## config.mk

```make
export PLATFORM = ihp-sg13g2
export DESIGN_NAME = credit_counter
export DESIGN_NICKNAME = d
export VERILOG_FILES = /design/src/rtl/credit_counter_pkg.sv /design/src/rtl/credit_counter_bit_counter.sv /design/src/rtl/credit_counter.sv
export SDC_FILE = /design/constraint.sdc
export NUM_CORES = 1
export LEC_CHECK = 0
export ABC_AREA = 1
export BUFFER_PORTS_ARGS = -buffer_cell sg13g2_buf_2
export CORE_AREA = 18 18 95 98
export DETAILED_ROUTE_END_ITERATION = 10
export DIE_AREA = 0 0 113 116
export SYNTH_ARGS = -nofsm -noshare
export SYNTH_HDL_FRONTEND = slang
export SYNTH_HIERARCHICAL = 1
export SYNTH_SLANG_ARGS = --single-unit
```

## constraint.sdc

```tcl
create_clock -name clk_i -period 1.4 [get_ports clk_i]
set_input_delay 0.07 -clock clk_i [delete_from_list [all_inputs] [get_ports clk_i]]
set_output_delay 0.07 -clock clk_i [all_outputs]
set_load 0.02 [all_outputs]
```

## src/rtl/credit_counter_pkg.sv

```systemverilog
// Shared widths and default sizing for the credit counter and its release popcount.
package credit_counter_pkg;

    localparam int DEPTH_DEF       = 16;
    localparam int ALLOC_WIDTH_DEF = 4;
    localparam int REL_WIDTH_DEF   = 4;

    localparam int CNT_W     = $clog2(DEPTH_DEF + 1);
    localparam int ALLOC_W   = $clog2(ALLOC_WIDTH_DEF + 1);
    localparam int REL_CNT_W = $clog2(REL_WIDTH_DEF + 1);
    localparam int SUM_W     = $clog2(DEPTH_DEF + ALLOC_WIDTH_DEF + REL_WIDTH_DEF + 1);

    typedef logic [CNT_W-1:0]     credit_cnt_t;
    typedef logic [ALLOC_W-1:0]   alloc_cnt_t;
    typedef logic [REL_CNT_W-1:0] rel_cnt_t;

endpackage

```

## src/rtl/credit_counter_bit_counter.sv

```systemverilog
// Combinational popcount of a lane mask.
module bit_counter
    import credit_counter_pkg::*;
#(
    parameter int DATA_WIDTH = REL_WIDTH_DEF
) (
    input  logic [DATA_WIDTH-1:0]         i_data,
    output logic [$clog2(DATA_WIDTH+1)-1:0] o_count
);

    localparam int OW = $clog2(DATA_WIDTH + 1);

    always_comb begin
        o_count = '0;
        for (int i = 0; i < DATA_WIDTH; i++) begin
            o_count = o_count + OW'(i_data[i]);
        end
    end

endmodule

```

## src/rtl/credit_counter.sv

```systemverilog
// Free-credit tracker for a DEPTH-slot queue: gated allocation, popcounted releases
// applied one cycle late through rel_pend, sticky overflow detection.
module credit_counter
    import credit_counter_pkg::*;
#(
    parameter int DEPTH       = DEPTH_DEF,
    parameter int ALLOC_WIDTH = ALLOC_WIDTH_DEF,
    parameter int REL_WIDTH   = REL_WIDTH_DEF
) (
    input  logic                             clk_i,
    input  logic                             rst_i,
    input  logic                             flush_i,
    input  logic                             alloc_valid_i,
    input  logic [$clog2(ALLOC_WIDTH+1)-1:0] alloc_cnt_i,
    output logic                             alloc_ready_o,
    input  logic [REL_WIDTH-1:0]             release_i,
    output logic [$clog2(DEPTH+1)-1:0]       free_cnt_o,
    output logic                             full_o,
    output logic                             empty_o,
    output logic                             overflow_err_o
);

    localparam int CW = $clog2(DEPTH + 1);
    localparam int RW = $clog2(REL_WIDTH + 1);
    localparam int SW = $clog2(DEPTH + ALLOC_WIDTH + REL_WIDTH + 1);

    logic [CW-1:0] r_free_cnt;
    logic [RW-1:0] r_rel_pend;
    logic          r_overflow_err;

    logic [RW-1:0] w_rel_cnt;
    logic [SW-1:0] w_alloc_ext;
    logic [SW-1:0] w_free_ext;
    logic [SW-1:0] w_pend_ext;
    logic [SW-1:0] w_next;
    logic          w_fire;

    bit_counter #(.DATA_WIDTH(REL_WIDTH)) u_rel_popcnt (
        .i_data  (release_i),
        .o_count (w_rel_cnt)
    );

    // Wide sum so an over-release is seen as > DEPTH instead of wrapping.
    always_comb begin
        w_alloc_ext   = SW'(alloc_cnt_i);
        w_free_ext    = SW'(r_free_cnt);
        w_pend_ext    = SW'(r_rel_pend);
        alloc_ready_o = !flush_i
                        && (w_alloc_ext <= SW'(ALLOC_WIDTH))
                        && (w_alloc_ext <= w_free_ext);
        w_fire        = alloc_valid_i && alloc_ready_o;
        w_next        = w_free_ext - (w_fire ? w_alloc_ext : '0) + w_pend_ext;
    end

    always_ff @(posedge clk_i) begin
        if (rst_i) begin
            r_free_cnt     <= CW'(DEPTH);
            r_rel_pend     <= '0;
            r_overflow_err <= 1'b0;
        end else if (flush_i) begin
            r_free_cnt <= CW'(DEPTH);
            r_rel_pend <= '0;
        end else begin
            r_rel_pend <= w_rel_cnt;
            if (w_next > SW'(DEPTH)) begin
                r_free_cnt     <= CW'(DEPTH);
                r_overflow_err <= 1'b1;
            end else begin
                r_free_cnt <= w_next[CW-1:0];
            end
        end
    end

    assign free_cnt_o     = r_free_cnt;
    assign full_o         = (r_free_cnt == '0);
    assign empty_o        = (r_free_cnt == CW'(DEPTH)) && (r_rel_pend == '0);
    assign overflow_err_o = r_overflow_err;

endmodule

```

After elaboration in Yosys (flattened, before gate mapping) --
Index checks and enable logic that the tools add are counted.
Operators by class: bitwise gates (word level) 1, $lt $le $gt $ge 3, reductions and logical operators 10, $add $sub $neg 5, mux-type cells 1, equal/unequal tests 1
Operators by type and width (number):
- $add 3x1->3 | 2
- $add 5x3->5 | 1
- $eq 5x5->1 const B | 1
- $gt 5x5->1 const B | 1
- $le 3x5->1 | 1
- $logic_not 5->1 | 1
- $sub 5x3->5 | 1
- $logic_and 1x1->1 | 4
- $le 3x3->1 const B | 1
- $logic_not 3->1 | 1
- $mux 3 | 1
- $reduce_or 3->1 | 1
- $add 1x1->2 | 1
- $reduce_and 2->1 | 1
- $reduce_or 2->1 | 1
- $logic_not 1->1 | 1
- $not 1->1 | 1
Storage, ports and cells: output and inout bits 9, input port bits 11, logic and storage cells 24, flip-flop bits (word level) 9

Logic depth before layout (Yosys ltp) --
depth in word-level cells 9, depth in mapped cells 20, mapped depth without buffers 20

Modules after synthesis --
The synthesis kept the hierarchy.
By module, submodules not included:
- credit_counter | times used 1, area each 1295.5 µm², cells an instance 101, sequential area each 440.9 µm²
- bit_counter | times used 1, area each 130.6 µm², cells an instance 15, sequential area each 0.0 µm²

Worst setup path before layout --
Ideal clock, no wire load.
kind register to register, start register r_free_cnt[2], in the netlist free_cnt_o[2], end register r_free_cnt[1], in the netlist free_cnt_o[1], slack -227 ps, library setup time 119 ps, data arrival time 1507 ps, buffers on the path 0, data required time 1281 ps, clock period less this slack 1627 ps, stages on the path, launching flop included 18, cell sequence dfrbpq_1 > nor2_2 > nor2_2 > nand2_2 > nand2_2 > and2_1 > nand2_1 > nor2_2 > xnor2_1 > nor2_2 > a21oi_2 > o21ai_1 > nand2_2 > nand3_1 > nand2_1 > nand2_1 > nand2_1 > nor2b_2
On the way: longest elaborated chain between the ends 8
Ends and longest elaborated chain:
- from (decl) | line credit_counter.sv:27 | logic [CW-1:0] r_free_cnt;
- from (signal assigned) | line credit_counter.sv:57 | r_free_cnt <= CW'(DEPTH);
- from (signal assigned) | line credit_counter.sv:61 | r_free_cnt <= CW'(DEPTH);
- from (signal assigned) | line credit_counter.sv:66 | r_free_cnt <= CW'(DEPTH);
- $le 3x5->1 (*) | line credit_counter.sv:50 | && (w_alloc_ext <= w_free_ext);
- $logic_and 1x1->1 (*) | line credit_counter.sv:50
- via alloc_ready_o | line credit_counter.sv:15 | output logic alloc_ready_o,
- $logic_and 1x1->1 (*) | line credit_counter.sv:51 | w_fire = alloc_valid_i && alloc_ready_o;
- $mux 3 (*) | line credit_counter.sv:52 | w_next = w_free_ext - (w_fire ? w_alloc_ext : '0) + w_pend_ext;
- $sub 5x3->5 (*) | line credit_counter.sv:52
- $add 5x3->5 (*) | line credit_counter.sv:52
- $gt 5x5->1 | line credit_counter.sv:65 | if (w_next > SW'(DEPTH)) begin
- $reduce_or 3->1 (no source line)
Mark *: on every way through the listed nets, which the timed path passes. The rest lies on a longest branch. A chain may end at the register's enable or synchronous reset.

Worst setup path in the final report --
start register r_free_cnt[2], in the netlist free_cnt_o[2], end register r_free_cnt[3], in the netlist free_cnt_o[3]
On the way: longest elaborated chain between the ends 8
Ends and longest elaborated chain (line):
- $le 3x5->1 | credit_counter.sv:50
- $logic_and 1x1->1 | credit_counter.sv:50
- $logic_and 1x1->1 | credit_counter.sv:51
- $mux 3 | credit_counter.sv:52
- $sub 5x3->5 (*) | credit_counter.sv:52
- $add 5x3->5 (*) | credit_counter.sv:52
- $gt 5x5->1 | credit_counter.sv:65
- $reduce_or 3->1 (no source line)
Every way passes the cells marked *; elsewhere a longest branch is shown, timed or not.

==> results.py <==
metrics = {
    "route": {
        "metal4_length_um": 15,
        "wl_metal2_mm": 1.52,
        "postRouteAntennaNets": 0,
        "vias_per_cell": 4.80,
        "routed_wl_mm": 2.60,
        "first_pass_iters": 4,
        "dr.first_iter.drc_count": 52,
        "drc": 0,
        "top_layer_used": "Metal4",
        "wl_metal3_mm": 1.06,
        "wl_per_cell_um": 15.4,
        "num_vias": 811,
    },
    "clock_network": {
        "numCtsBuffers": 3,
        "root_buffer": "buf_4",
        "cts_max_path_buffers": 2,
        "cts.sinks": 9,
        "htree_levels": 1,
        "ctsHoldBuffers": 0,
        "insertion_delay_ns": 0.16,
        "clk_pin_slew_ns": 0.04,
        "cts_tree": "built",
    },
    "floorplan": {
        "rows": 20,
        "design.die.area_mm2": 0.0131,
        "initial_core_util_pct": 24.7,
        "coreArea_mm2": 0.00577,
        "ioPinCount": 20,
        "taps": 0,
        "die_w_um": 113,
        "dieHeight_um": 116,
    },
    "run_status": {
        "outcome": "finished with violations",
        "violations": "negative setup slack",
    },
    "timing": {
        "setup_ws_ns": -0.173,
        "drv_slew": 0,
        "hold_viol_final": 0,
        "min_period_over_period_pct": 112,
        "slew_headroom_pct": 93.1,
        "skew_ns": 0.00123,
        "drv_fanout": 0,
        "max_freq_mhz": 636,
        "setup_violations": 6,
        "worst_slew_pin_slew_ns": 0.174,
        "rsz0062_at_grt": "true",
        "fin_crit_ns": 1.57,
    },
    "global_routing": {
        "grt_antenna_before_repair": 0,
        "grt_overflow": 0,
        "grt_pass1_wl_mm": 4.23,
        "grt_pass1_vias": 805,
        "grt_use_total_pct": 2.77,
        "grt_max_degree": 6,
    },
    "logic_synthesis": {
        "synth_top_area_share_pct": 30.9,
        "synthFlopType": "dfrbpq_1",
        "yosys_warnings": 4,
        "post_synth.cell_area_avg_um2": 12.3,
        "synth_common_cells": "nand2_1, inv_1, nand2_2, dfrbpq_1, nand3_1",
        "synthCells": 116,
        "yosysMostFrequentCell": "nand2_1",
        "yosysSeqAreaShare_pct": 30.9,
        "synth_top_area_cell": "dfrbpq_1",
        "ys_top_cells_by_area": "dfrbpq_1, nand2_1, nand2_2",
        "yosys_register_bits": 9,
        "syn-cell-area_mm2": 0.00143,
        "synth_cell_types": 25,
    },
    "power_and_ir_drop": {
        "pwr-share-seq_pct": 44.7,
        "p_comb_share_pct": 40.1,
        "power_density_mw_per_mm2": 470,
        "clkPwrFrac_pct": 15.2,
        "power.internal_uw": 624,
        "leakage_nw": 246,
        "max-vdd-ir-drop_uv": 2690,
        "p_sw_uw": 271,
        "finalPower_uw": 895,
        "p_sw_share_pct": 30.3,
    },
    "finish": {
        "fin_nets": 181,
        "fillers": 414,
        "n_antenna_cell": 0,
        "final-instance-count-excl-fill": 169,
        "drive_gt1_share_pct": 36.7,
        "synthToLayoutAreaGrowth_pct": 33.6,
    },
    "placement": {
        "place_hpwl_mm": 2.29,
        "gp_congestion": 0.448,
        "io_buffers": 19,
        "dp.cells": 163,
    },
    "min_path": {
        "hp-class": "input pin to flop",
        "holdPathStages": 3,
    },
    "worst_setup_path": {
        "cp-start-kind": "flop",
        "reg2regPathDepth": 16,
        "cp.arrival_ns": 1.61,
        "end_kind": "flop",
        "path_class": "flop to flop",
        "crit_required_ns": 1.43,
        "worstPathMaxFanout": 4,
    },
    "flow_run": {
        "drv_cap": 0,
    },
}
[cells in the final DEF, fill, tap and decap left out, drive strengths merged, types with 6 or more instances in the layout]
| cell type | instances |
|---|---|
| nand2b | 6 |
| nor2b | 7 |
| buf | 44 |
| dfrbpq | 9 |
| tiehi | 9 |
| nand2 | 31 |
| inv | 19 |
| nor2 | 12 |
| nand3 | 9 |
[registers in the layout, indices dropped and copies added (netlist names)]
signal and count:
free_cnt_o 5, r_rel_pend 3, overflow_err_o 1
[worst paths after layout]
path	from	slack, ns	endpoint
min	rst_i	0.1	overflow_err_o
min reg2reg	overflow_err_o	0.29	overflow_err_o
max reg2reg	free_cnt_o[2]	-0.17	free_cnt_o[3]
max	free_cnt_o[2]	-0.17	free_cnt_o[3]
[metal layers]
metal   vias up  global-route usage [%]
Metal5        -                       0
Metal4        0                       0
Metal1      468                       -
Metal2      337                    7.46
Metal3        6                    3.97
[what timing repair did]
item                                    in CTS  in global routing
gates resized for setup                      3                  2
endpoints found under the setup margin       6                  6
setup buffers                                1                  1
pin swaps                                    5                  3
[layout make-up]
| class | instances | area, um^2 | area share (%) |
|---|---|---|---|
| Clock buffer | 3 | 43.5 | 2.29 |
| Tie cell | 9 | 65.3 | 3.43 |
| Clock inverter | 1 | 5.44 | 0.286 |
| Inverter | 18 | 131 | 6.86 |
| Sequential cell | 9 | 446 | 23.4 |
| Timing Repair Buffer | 41 | 334 | 17.5 |
| Multi-Input combinational cell | 88 | 880 | 46.2 |
[stage by stage]
step	setup TNS, ns	setup slack [ns]	hold slack, ns	cell area [um^2]	utilization [%]
after floorplan	-0.519	-0.119	0.198	1500	-
after global placement	-0.651	-0.140	0.269	1820	31.5
after detailed placement	-0.775	-0.163	0.268	1820	31.5
after CTS	-0.879	-0.171	0.0953	1890	32.7
after global routing	-1.85	-0.338	0.121	1910	33.0
final	-0.910	-0.173	0.0992	1910	33.0
[power by group through the flow]
stage | clock [mW] | sequential [mW] | combinational (mW)
after floorplan | 0 | 0.423 | 0.214
after global placement | 0 | 0.404 | 0.344
final | 0.136 | 0.400 | 0.359
after detailed placement | 0 | 0.404 | 0.346
after global routing | 0.151 | 0.401 | 0.400
after CTS | 0.140 | 0.400 | 0.360
[critical path, stage by stage, from the launching register on]
cell and delay, ns:
dfrbpq_2 0.21, nor2_2 0.04, nor2_2 0.06, nand2_2 0.05, nand2_2 0.05, nand4_1 0.15
nand2b_2 0.17, nand3_1 0.07, nand2_1 0.07, nand2b_2 0.04, nand2_2 0.06, o21ai_1 0.13
inv_1 0.06, nand2b_1 0.04, nand2_1 0.08, buf_1 0.08, nor3_1 0.09
[cells by family (layout without fill, tap and decap cells)]
family                    count (synthesis)  count (layout)  synth area share (%)
DFF                                       9               9                  30.9
buffers and inverters                    18              63                  9.16
and+or+nand+nor                          76              76                  48.7
xor gates and xnor gates                  6               6                  6.11
other                                     1               9                 0.509
AOI/OAI and AO/OA                         6               6                  4.58
Note: power is estimated with default switching activity, not from simulation.
